$ cat config.mk
export PLATFORM = asap7
export DESIGN_NAME = pl_hazard_scoreboard
export DESIGN_NICKNAME = d
export VERILOG_FILES = /design/src/rtl/pl_hazard_scoreboard_pkg.sv /design/src/rtl/pl_hazard_scoreboard_sb.sv /design/src/rtl/pl_hazard_scoreboard.sv
export SDC_FILE = /design/constraint.sdc
export NUM_CORES = 1
export LEC_CHECK = 0
export BUFFER_PORTS_ARGS = -buffer_cell BUFx3_ASAP7_75t_R
export CELL_PAD_IN_SITES_DETAIL_PLACEMENT = 1
export CELL_PAD_IN_SITES_GLOBAL_PLACEMENT = 2
export CORE_ASPECT_RATIO = 1.1
export CORE_MARGIN = 1
export CORE_UTILIZATION = 30
export CORNER = BC
export DETAILED_ROUTE_END_ITERATION = 16
export GPL_TIMING_DRIVEN = 1
export PLACE_DENSITY_LB_ADDON = 0.1
export SYNTH_ARGS = -nofsm -noshare
export SYNTH_HDL_FRONTEND = slang
export SYNTH_SLANG_ARGS = --single-unit
$ cat constraint.sdc
# times in ps, capacitances in fF
create_clock -name clk -period 528 [get_ports clk]
set_input_delay 105.6 -clock clk [delete_from_list [all_inputs] [get_ports clk]]
set_output_delay 105.6 -clock clk [all_outputs]
set_load 2 [all_outputs]
$ cat src/rtl/pl_hazard_scoreboard_pkg.sv
// Shared constants for the pipeline hazard / forwarding unit.
// Forward-select encodings driven to the E-stage operand muxes.
// Default register-file geometry.
package pl_hazard_scoreboard_pkg;

    localparam logic [1:0] FWD_NONE = 2'd0;
    localparam logic [1:0] FWD_WB   = 2'd1;
    localparam logic [1:0] FWD_MEM  = 2'd2;

    localparam int NREGS_DEF = 32;
    localparam int RA_W_DEF  = 5;

endpackage

$ cat src/rtl/pl_hazard_scoreboard_sb.sv
// Pending-write scoreboard for long-latency results, one bit per register.
// Latency: set/clear masks take effect at the next clock edge.
// Set wins over clear on the same register; register 0 is never pending.
module pl_hazard_scoreboard_sb #(
    parameter int NREGS = 32
) (
    input  logic             clk,
    input  logic             rst,
    input  logic [NREGS-1:0] set_i,
    input  logic [NREGS-1:0] clr_i,
    output logic [NREGS-1:0] pending_o
);

    logic [NREGS-1:0] pending_q;
    logic [NREGS-1:0] pending_d;

    // next state: clear retiring writes, then apply new issues so set dominates
    always_comb begin
        pending_d    = (pending_q & ~clr_i) | set_i;
        pending_d[0] = 1'b0;
    end

    // scoreboard register, synchronously cleared
    always_ff @(posedge clk) begin
        if (rst) begin
            pending_q <= '0;
        end else begin
            pending_q <= pending_d;
        end
    end

    assign pending_o = pending_q;

endmodule

$ cat src/rtl/pl_hazard_scoreboard.sv
// Hazard/forwarding unit: E-stage forward selects plus F/D/E stall and flush.
// Combinational outputs; scoreboard bits appear one cycle after issue, clears bypass same cycle.
// Optional perf counters under HAZARD_PERF_EN; otherwise the counter ports read zero.
module pl_hazard_scoreboard
    import pl_hazard_scoreboard_pkg::*;
#(
    parameter int NREGS  = NREGS_DEF,
    parameter int RA_W   = $clog2(NREGS),
    parameter int PERF_W = 32
) (
    input  logic              clk,
    input  logic              rst,
    input  logic [RA_W-1:0]   rs1_d,
    input  logic [RA_W-1:0]   rs2_d,
    input  logic              use_rs1_d,
    input  logic              use_rs2_d,
    input  logic [RA_W-1:0]   rd_d,
    input  logic              reg_write_d,
    input  logic              long_op_d,
    input  logic              lu_busy,
    input  logic              lu_done,
    input  logic [RA_W-1:0]   lu_rd,
    input  logic [RA_W-1:0]   rs1_e,
    input  logic [RA_W-1:0]   rs2_e,
    input  logic [RA_W-1:0]   rd_e,
    input  logic              reg_write_e,
    input  logic              load_e,
    input  logic              branch_taken_e,
    input  logic [RA_W-1:0]   rd_m,
    input  logic              reg_write_m,
    input  logic [RA_W-1:0]   rd_w,
    input  logic              reg_write_w,
    output logic [1:0]        forward_a_e,
    output logic [1:0]        forward_b_e,
    output logic              stall_f,
    output logic              stall_d,
    output logic              flush_d,
    output logic              flush_e,
    output logic [NREGS-1:0]  pending,
    output logic [PERF_W-1:0] perf_stall_cnt,
    output logic [PERF_W-1:0] perf_flush_cnt
);

    logic [NREGS-1:0] clr_mask;
    logic [NREGS-1:0] set_mask;
    logic [NREGS-1:0] pend_eff;
    logic             load_use;
    logic             sb_raw;
    logic             sb_waw;
    logic             lu_struct;
    logic             hold;

    // operand forwarding: the younger M result beats W, x0 is never forwarded
    always_comb begin
        forward_a_e = FWD_NONE;
        forward_b_e = FWD_NONE;
        if (!rst) begin
            if (reg_write_m && rd_m != '0 && rs1_e == rd_m) begin
                forward_a_e = FWD_MEM;
            end else if (reg_write_w && rd_w != '0 && rs1_e == rd_w) begin
                forward_a_e = FWD_WB;
            end
            if (reg_write_m && rd_m != '0 && rs2_e == rd_m) begin
                forward_b_e = FWD_MEM;
            end else if (reg_write_w && rd_w != '0 && rs2_e == rd_w) begin
                forward_b_e = FWD_WB;
            end
        end
    end

    // hazard detection; a long-unit write landing this cycle already unblocks readers
    always_comb begin
        clr_mask  = (lu_done && lu_rd != '0 && !rst) ? (NREGS'(1) << lu_rd) : '0;
        pend_eff  = pending & ~clr_mask;
        load_use  = load_e && reg_write_e && rd_e != '0 &&
                    ((use_rs1_d && rs1_d == rd_e) || (use_rs2_d && rs2_d == rd_e));
        sb_raw    = (use_rs1_d && pend_eff[rs1_d]) || (use_rs2_d && pend_eff[rs2_d]);
        sb_waw    = reg_write_d && rd_d != '0 && pend_eff[rd_d];
        lu_struct = long_op_d && lu_busy;
        hold      = load_use || sb_raw || sb_waw || lu_struct;
    end

    // stall/flush: reset and taken branches flush D/E and release any stall
    always_comb begin
        stall_f = 1'b0;
        stall_d = 1'b0;
        flush_d = 1'b1;
        flush_e = 1'b1;
        if (!rst && !branch_taken_e) begin
            stall_f = hold;
            stall_d = hold;
            flush_d = 1'b0;
            flush_e = hold;
        end
    end

    // a long op marks its destination only when it actually leaves D
    always_comb begin
        set_mask = '0;
        if (long_op_d && reg_write_d && rd_d != '0 && !stall_d && !flush_e) begin
            set_mask = NREGS'(1) << rd_d;
        end
    end

    pl_hazard_scoreboard_sb #(
        .NREGS (NREGS)
    ) u_sb (
        .clk       (clk),
        .rst       (rst),
        .set_i     (set_mask),
        .clr_i     (clr_mask),
        .pending_o (pending)
    );

`ifdef HAZARD_PERF_EN
    logic [PERF_W-1:0] stall_cnt_q;
    logic [PERF_W-1:0] stall_cnt_d;
    logic [PERF_W-1:0] flush_cnt_q;
    logic [PERF_W-1:0] flush_cnt_d;

    // saturating event counters
    always_comb begin
        stall_cnt_d = stall_cnt_q;
        flush_cnt_d = flush_cnt_q;
        if (stall_d && stall_cnt_q != '1) begin
            stall_cnt_d = stall_cnt_q + PERF_W'(1);
        end
        if (branch_taken_e && flush_cnt_q != '1) begin
            flush_cnt_d = flush_cnt_q + PERF_W'(1);
        end
    end

    // counter registers, synchronously cleared
    always_ff @(posedge clk) begin
        if (rst) begin
            stall_cnt_q <= '0;
            flush_cnt_q <= '0;
        end else begin
            stall_cnt_q <= stall_cnt_d;
            flush_cnt_q <= flush_cnt_d;
        end
    end

    assign perf_stall_cnt = stall_cnt_q;
    assign perf_flush_cnt = flush_cnt_q;
`else
    assign perf_stall_cnt = '0;
    assign perf_flush_cnt = '0;
`endif

endmodule

**After elaboration in Yosys (flattened, before gate mapping)**

Cells that the tools add are included.

- Flip-flop bits (word level): 32
- Logic and storage cells: 70

- Magnitude comparators: 3
- Eq/ne operators: 6
- Shift-type cells: 2
- Muxes and demuxes: 17
- Bitwise operators: 3
- Reductions and logical operators: 37

Operators with widths:

| cell | number |
|---|---|
| 32-bit two-way mux | 2 |
| 1-bit by 5-bit left shift with 32-bit output, first input constant | 2 |
| 32-bit bitwise AND | 1 |
| 32-bit inverter | 1 |
| 32-bit bitwise OR | 1 |
| 5-bit equality test | 6 |
| 5-bit nonzero test | 5 |
| 1-bit logical AND | 23 |
| 5-bit by 6-bit less-than comparator with 1-bit output, second input constant | 3 |
| 1-bit binary-select mux with 5-bit select | 3 |
| 1-bit two-way mux | 8 |
| 2-bit two-way mux | 4 |
| 1-bit logical OR | 5 |
| 1-bit zero test | 4 |

**Longest topological paths before layout**

Gate-level depths: netlist (run 1).

- Depth after elaboration: 19
- Mapped depth: 14
- Mapped depth without buffers: 9

**Hierarchy**

A second synthesis (run 1) with hierarchy kept.

- Cell total of the unflattened synthesis: 581
- Area total of the unflattened synthesis: 60.580 µm²

By module, submodules not included:

| module | instances | cells each | area each (µm²) |
|---|---|---|---|
| pl_hazard_scoreboard | 1 | 451 | 43.667 |
| pl_hazard_scoreboard_sb | 1 | 130 | 16.913 |

**Least setup slack after synthesis (run 1)**

Ideal clock, no wire load.

- Path type: input to output
- From: in rst
- To: out stall_f
- Arrival: 357.9 ps
- Slack: 64.5 ps
- Stages on the path: 14
- Path buffers: 5
- Path through: BUFx12f INVx5 BUFx12f AND4x2 BUFx6f AO211x2 AO21x1 AO22x1 AO221x1 AO221x1 AND4x2 BUFx4f NOR2x1 BUFx2

- Cells in the longest elaborated chain, start to end: 13
- Elaborated cells between the ends (all ways): 20

Ends and longest elaborated chain:

| item | line | RTL |
|---|---|---|
| start, declared | pl_hazard_scoreboard.sv:12 | `input logic rst,` |
| 1-bit zero test * | pl_hazard_scoreboard.sv:73, pl_hazard_scoreboard.sv:89 |  |
| 1-bit logical AND | pl_hazard_scoreboard.sv:73 | `clr_mask = (lu_done && lu_rd != '0 && !rst) ? (NREGS'(1) << lu_rd) : '0;` |
| 32-bit two-way mux | pl_hazard_scoreboard.sv:73 |  |
| 32-bit inverter | pl_hazard_scoreboard.sv:74 | `pend_eff = pending & ~clr_mask;` |
| 32-bit bitwise AND | pl_hazard_scoreboard.sv:74 |  |
| 1-bit binary-select mux with 5-bit select | pl_hazard_scoreboard.sv:77 | `sb_raw = (use_rs1_d && pend_eff[rs1_d]) \|\| (use_rs2_d && pend_eff[rs2_d]);` |
| 1-bit two-way mux (not written as such) | pl_hazard_scoreboard.sv:77 |  |
| 1-bit logical AND | pl_hazard_scoreboard.sv:77 |  |
| 1-bit logical OR | pl_hazard_scoreboard.sv:77 |  |
| 1-bit logical OR (3 in a row) | pl_hazard_scoreboard.sv:80 | `hold = load_use \|\| sb_raw \|\| sb_waw \|\| lu_struct;` |
| 1-bit two-way mux * | - |  |
| end, declared | pl_hazard_scoreboard.sv:35 | `output logic stall_f,` |

Every way passes the cells marked *; elsewhere a longest branch is shown, timed or not. The select of a mux whose other input is x is not followed.

**Final worst setup path (run 1)**

- From: in rst
- To: out stall_f

- Cells in the longest elaborated chain, start to end: 13
- Elaborated cells between the ends (all ways): 20

Ends and longest elaborated chain:

| item | line | RTL |
|---|---|---|
| 1-bit zero test * | pl_hazard_scoreboard.sv:73, pl_hazard_scoreboard.sv:89 |  |
| 1-bit logical AND | pl_hazard_scoreboard.sv:73 |  |
| 32-bit two-way mux | pl_hazard_scoreboard.sv:73 |  |
| 32-bit inverter | pl_hazard_scoreboard.sv:74 |  |
| 32-bit bitwise AND | pl_hazard_scoreboard.sv:74 |  |
| 1-bit binary-select mux with 5-bit select | pl_hazard_scoreboard.sv:77 |  |
| 1-bit two-way mux (not written as such) | pl_hazard_scoreboard.sv:77 |  |
| 1-bit logical AND | pl_hazard_scoreboard.sv:77 |  |
| 1-bit logical OR | pl_hazard_scoreboard.sv:77 |  |
| 1-bit logical OR (3 in a row) | pl_hazard_scoreboard.sv:80 |  |
| 1-bit two-way mux * | pl_hazard_scoreboard.sv:89 | `if (!rst && !branch_taken_e) begin` |

Marks and branches as above.

==> metrics.txt, run 1 <==
status completed; Final GP Congestion 0.580; Post-Syn Area 57.0 um^2; Critical Path Fanout Max 30; Design Power 0.244 mW; Ports 162; WHS 57.4 ps; die height 16.5 um; clock sink count 31; clk buf depth 2; worst r2r path cells 9; Hold Startpoint u_sb.pending_o[16]$_SDFF_PP0_; hold buffers post-CTS 0; number of port buffers 96; Initial Util 0.305; max_slew headroom 0.531; peak supply drop 0.000872 V; final WL 1990 um; Final ANT Viol Nets 0; Hold Crit Class flip-flop to flip-flop; asr flop ratio synth 0; GRT Total Usage 0.0933; WP buf/inv 3; Final Slew Violations 0; Setup TNS 0 ps; Pwr per Cell Area 3780 mW/mm^2; max reg flops 31; Min Clock Period, post-route 477 ps; crit path launch type input pin; drt initial violations 129; Clock Latency Late Sink 42 ps; main flop type after synthesis DFFHQNx1; top post-synthesis cells by area DFFHQNx1 16%, BUFx2 11%, AO21x1 8.9%, AND3x1 5.4%, INVx1 4.8%; DR WL/cell 2.79 um; cell taking the most area after synthesis DFFHQNx1; setup repair bufs after CTS 0; Worst Setup Path Type input pin to primary output; largest net degree at the start of global routing 32; fillcell total 1222; Distinct cells, synth 41; DRT Pass-1 Iters 4; Least-Margin Pin Slew 150 ps; row cnt 53; Clock Skew 2.75 ps; DR vias 5158; Seq cells post-synth 31; CP Capture Type primary output; cts repair resizes 0; Critical Path, Cell by Cell BUFx3, INVx5, AND4x2, AO21x1, OA211x2, AO22x1, AO221x1, AO221x1, AND4x2, NOR2x1, BUFx3; global route overflow 0; via/cell ratio 7.22; RR Startpoint u_sb.pending_o[4]$_SDFF_PP0_; required time worst endpoint 422 ps; nets 665; slowest CP cell AND4x2; Hold Fails Final Rpt 0; critical path's top delay family compound AO/OA/AOI/OAI gates; Max Freq 2100 MHz; diode count 0; total core area 187 um^2; fin crit share 0.903; Final setup viols 0; DRC errors left 0; Syn Area/Cell 0.107 um^2; RR Endpoint u_sb.pending_o[1]$_SDFF_PP0_; Critical Path AT 371 ps; first-pass GRT wire length 2850 um; RSZ-0062 raised after global routing no; post-synthesis cell count 534; register area share after synthesis 0.159; maxcap violations 0; H-tree depth 2; Hold Crit Depth 2; top cells by count, synth 89 x BUFx2, 63 x INVx1, 58 x AO21x1, 35 x AND3x1, 31 x DFFHQNx1; TritonCTS buffer count 5; HPWL Detailed 1630 um; CP peak stage delay 54 ps; clock-pin slew of the registers on the worst-case setup and hold paths 15 ps; top-area cell type share of the netlist area 0.159; synth warn 1; hold path endpoint u_sb.pending_o[16]$_SDFF_PP0_; most numerous cell in the Yosys netlist BUFx2; die area 249 um^2; die width 15.1 um; Reg2Reg Setup Slack 251 ps; CTS tree done; CTS root buffer BUFx4; LEAKAGE 40.9 nW; Syn-to-layout area delta 13.3%; number of global-route vias before repair 4963; share of layout cells above drive strength 1 0.355
layer usage:
metal / track usage / routed length (um) / vias to the layer above
M3: 0.189 / 942 / 357
M5: 0.0281 / 86 / 0
M2: 0.212 / 789 / 2815
M6: 0 / 0 / 0
M1: - / - / 1905
M4: 0.0245 / 171 / 81
M7: 0 / 0 / -
cell usage in the layout (no fill, tap or decap), types with 10 or more instances in the layout:
master	n
AO32x2	14
INVx1	63
AND3x1	35
AOI21x1	14
AND2x2	25
AND4x1	16
TIELOx1	65
OR3x1	20
XNOR2x2	17
BUFx3	98
OA211x2	11
AO21x1	58
NAND2x1	16
NOR2x1	28
XOR2x2	10
DFFHQNx1	31
worst max-delay path by stage:
stage | endpoint | cells past startpoint | from | slack [ps]
after floorplan | stall_f | 14 | rst | 65
after global placement | stall_f | 11 | rst | 57
after detailed placement | stall_f | 11 | rst | 58
after CTS | stall_f | 11 | rst | 57
after global routing | stall_f | 11 | rst | 46
final | stall_f | 11 | rst | 51
worst register-to-register path: cells and delay by family (launching register included):
kind	cells	stage delay, ps
AOI/OAI and AO/OA	5	140
and+or+nand+nor	3	63
DFF	1	44
buffers and inverters	1	29
power by group:
| part | switching (mW) | leakage (nW) | internal (mW) |
|---|---|---|---|
| Sequential | 0.000125 | 5.12 | 0.0885 |
| Clock | 0.0323 | 0.598 | 0.0341 |
| Combinational | 0.0517 | 35.2 | 0.0373 |
| Total | 0.0842 | 40.9 | 0.160 |
logic make-up (layout without fill, tap and decap cells):
| family | after synthesis | after routing | share of synthesized area |
|---|---|---|---|
| compound gates | 153 | 153 | 0.316 |
| xor+xnor | 27 | 27 | 0.0760 |
| buf+inv | 160 | 170 | 0.185 |
| flops | 31 | 31 | 0.159 |
| other cells | 1 | 65 | 0.000767 |
| simple gates | 162 | 162 | 0.263 |
cell type report:
cell class | count | area [um^2] | area share
Multi-Input combinational cell | 342 | 37.3 | 0.578
Sequential cell | 31 | 9.04 | 0.140
Timing Repair Buffer | 98 | 8.57 | 0.133
Tap cell | 106 | 3.09 | 0.0479
Inverter | 64 | 2.86 | 0.0443
Tie cell | 65 | 2.84 | 0.0440
Clock buffer | 8 | 0.816 | 0.0126
stage by stage:
stage / instance area [um^2] / worst slack [ps] / utilization / cells
floorplan: 59.8 / 64.5 / - / 598
global placement: 63.7 / 57.3 / 0.341 / 706
detailed placement: 63.7 / 58.0 / 0.341 / 706
CTS: 64.6 / 56.9 / 0.345 / 714
global route: 64.6 / 45.8 / 0.345 / 714
finish: 64.6 / 51.4 / 0.345 / 714
Power figures use the tool's default switching activity.
==> run 2, diff against run 1 <==
--- a/config.mk
+++ b/config.mk
@@ -14,2 +14,3 @@
 export CORNER = BC
+export CTS_CLUSTER_SIZE = 28
 export DETAILED_ROUTE_END_ITERATION = 16
--- a/constraint.sdc
+++ b/constraint.sdc
@@ -4,2 +4,2 @@
 set_output_delay 105.6 -clock clk [all_outputs]
-set_load 2 [all_outputs]
+set_load 0.5 [all_outputs]
==> run 2 against run 1 <==
Die area unchanged. Largest power group is now sequential cells. Final area unchanged. Hold slack got worse by 2.9 ps. Clock skew about the same. Critical path type unchanged. Combinational power decreased by 6.5%. Via count increased by 0.70%. Non-clock buffer count unchanged. Sequential power about the same. First-iteration DRC count decreased by 13%.
==> metrics.txt, run 2 (synthesis gave the netlist of run 1 again) <==
clk buf depth 2; diode count 0; critical path's top delay family compound AO/OA/AOI/OAI gates; Final setup viols 0; Final GP Congestion 0.572; CP Capture Type primary output; slowest CP cell AND4x1; first-pass GRT wire length 2830 um; Worst Setup Path Type input pin to primary output; DRT Pass-1 Iters 4; via/cell ratio 7.27; Setup TNS 0 ps; status completed; hold buffers post-CTS 0; max_slew headroom 0.516; die height 16.5 um; Initial Util 0.305; Hold Startpoint u_sb.pending_o[16]$_SDFF_PP0_; maxcap violations 0; number of port buffers 96; GRT Total Usage 0.0934; number of global-route vias before repair 4887; die width 15.1 um; Pwr per Cell Area 3700 mW/mm^2; clock sink count 31; LEAKAGE 40.9 nW; final instance area 64.6 um^2; Max Freq 2110 MHz; start point of the critical path rst; Reg2Reg Setup Slack 251 ps; DR WL/cell 2.76 um; CTS root buffer BUFx4; CP most frequent cell BUFx3; CTS tree done; WP buf/inv 3; clock-pin slew of the registers on the worst-case setup and hold paths 15 ps; area of placed instances 63.7 um^2; drt initial violations 112; largest net degree at the start of global routing 32; share of layout cells above drive strength 1 0.355; Clock Skew 2.72 ps; fin crit share 0.898; Hold Crit Depth 2; Least-Margin Pin Slew 155 ps; RR Endpoint u_sb.pending_o[3]$_SDFF_PP0_; Hold Fails Final Rpt 0; max reg flops 31; worst r2r path cells 9; RR Startpoint u_sb.pending_o[4]$_SDFF_PP0_; most frequent cells in the layout 98 x BUFx3, 65 x TIELOx1, 63 x INVx1; Final Slew Violations 0; Min Clock Period, post-route 474 ps; Ports 162; Critical Path Fanout Max 30; crit path launch type input pin; required time worst endpoint 422 ps; Critical Path, Cell by Cell BUFx3, INVx5, AND4x1, AO21x1, OA22x2, OA211x2, AO221x1, AO21x2, AND4x2, NOR2x1, BUFx3; row cnt 53; Syn-to-layout area delta 13.3%; DRC errors left 0; die area 249 um^2; Clock Latency Late Sink 42 ps; HPWL Detailed 1630 um; Final ANT Viol Nets 0; hold path endpoint u_sb.pending_o[16]$_SDFF_PP0_; nets 665; global route overflow 0; CP peak stage delay 58 ps; Hold Crit Class flip-flop to flip-flop; cts repair resizes 0; WHS 54.5 ps; RSZ-0062 raised after global routing no; H-tree depth 2; Critical Path AT 369 ps; total core area 187 um^2; peak supply drop 0.000882 V; DR vias 5194; setup repair bufs after CTS 0; final WL 1970 um; most common library cell in the layout ignoring fill and taps BUFx3; TritonCTS buffer count 5
## run 2: cell type report
cell class | count | area (um^2)
clock buffers | 8 | 0.816
fillers | 1214 | 122
inverters | 64 | 2.86
multi-input cells | 342 | 37.3
flip-flops and latches | 31 | 9.04
well taps | 106 | 3.09
tie cells | 65 | 2.84
repair buffers | 98 | 8.57
## run 2: where the power goes
part / total [mW] / switching (mW) / leakage (nW) / internal, mW
Clock: 0.0670 / 0.0328 / 0.598 / 0.0341
Sequential: 0.0886 / 0.000126 / 5.12 / 0.0885
Combinational: 0.0833 / 0.0460 / 35.2 / 0.0373
Total: 0.239 / 0.0790 / 40.9 / 0.160
## run 2: worst max-delay path by stage
stage | endpoint | slack (ps) | depth (start not counted)
after floorplan | stall_f | 74 | 14
after global placement | stall_f | 61 | 11
after detailed placement | stall_d | 60 | 11
after CTS | stall_d | 59 | 11
after global routing | stall_d | 47 | 11
final | stall_f | 54 | 11
## run 2: stage by stage
stage                     std cells  utilization  power [mW]  setup WS [ps]
after floorplan                 598            -       0.163           73.5
after global placement          706        0.341       0.174           61.4
after detailed placement        706        0.341       0.174           59.6
after CTS                       714        0.345       0.238           58.8
after global routing            714        0.345       0.246           47.0
final                           714        0.345       0.239           53.8
## run 2: metal layers
| layer | global-route usage | routed length, um | part of all wire |
|---|---|---|---|
| M7 | 0 | 0 | 0 |
| M6 | 0 | 0 | 0 |
| M4 | 0.0228 | 185 | 0.094 |
| M2 | 0.210 | 767 | 0.39 |
| M3 | 0.190 | 926 | 0.47 |
| M5 | 0.0302 | 93 | 0.047 |
## run 2: worst reg2reg max path, stage by stage, from the launching register on
cell and delay, ps:
DFFHQNx1 46, OR3x1 24, AO21x1 16, OA211x2 25
OA211x2 27, OR3x1 20, AO32x1 27, AND4x2 19
BUFx3 28, AO33x2 44
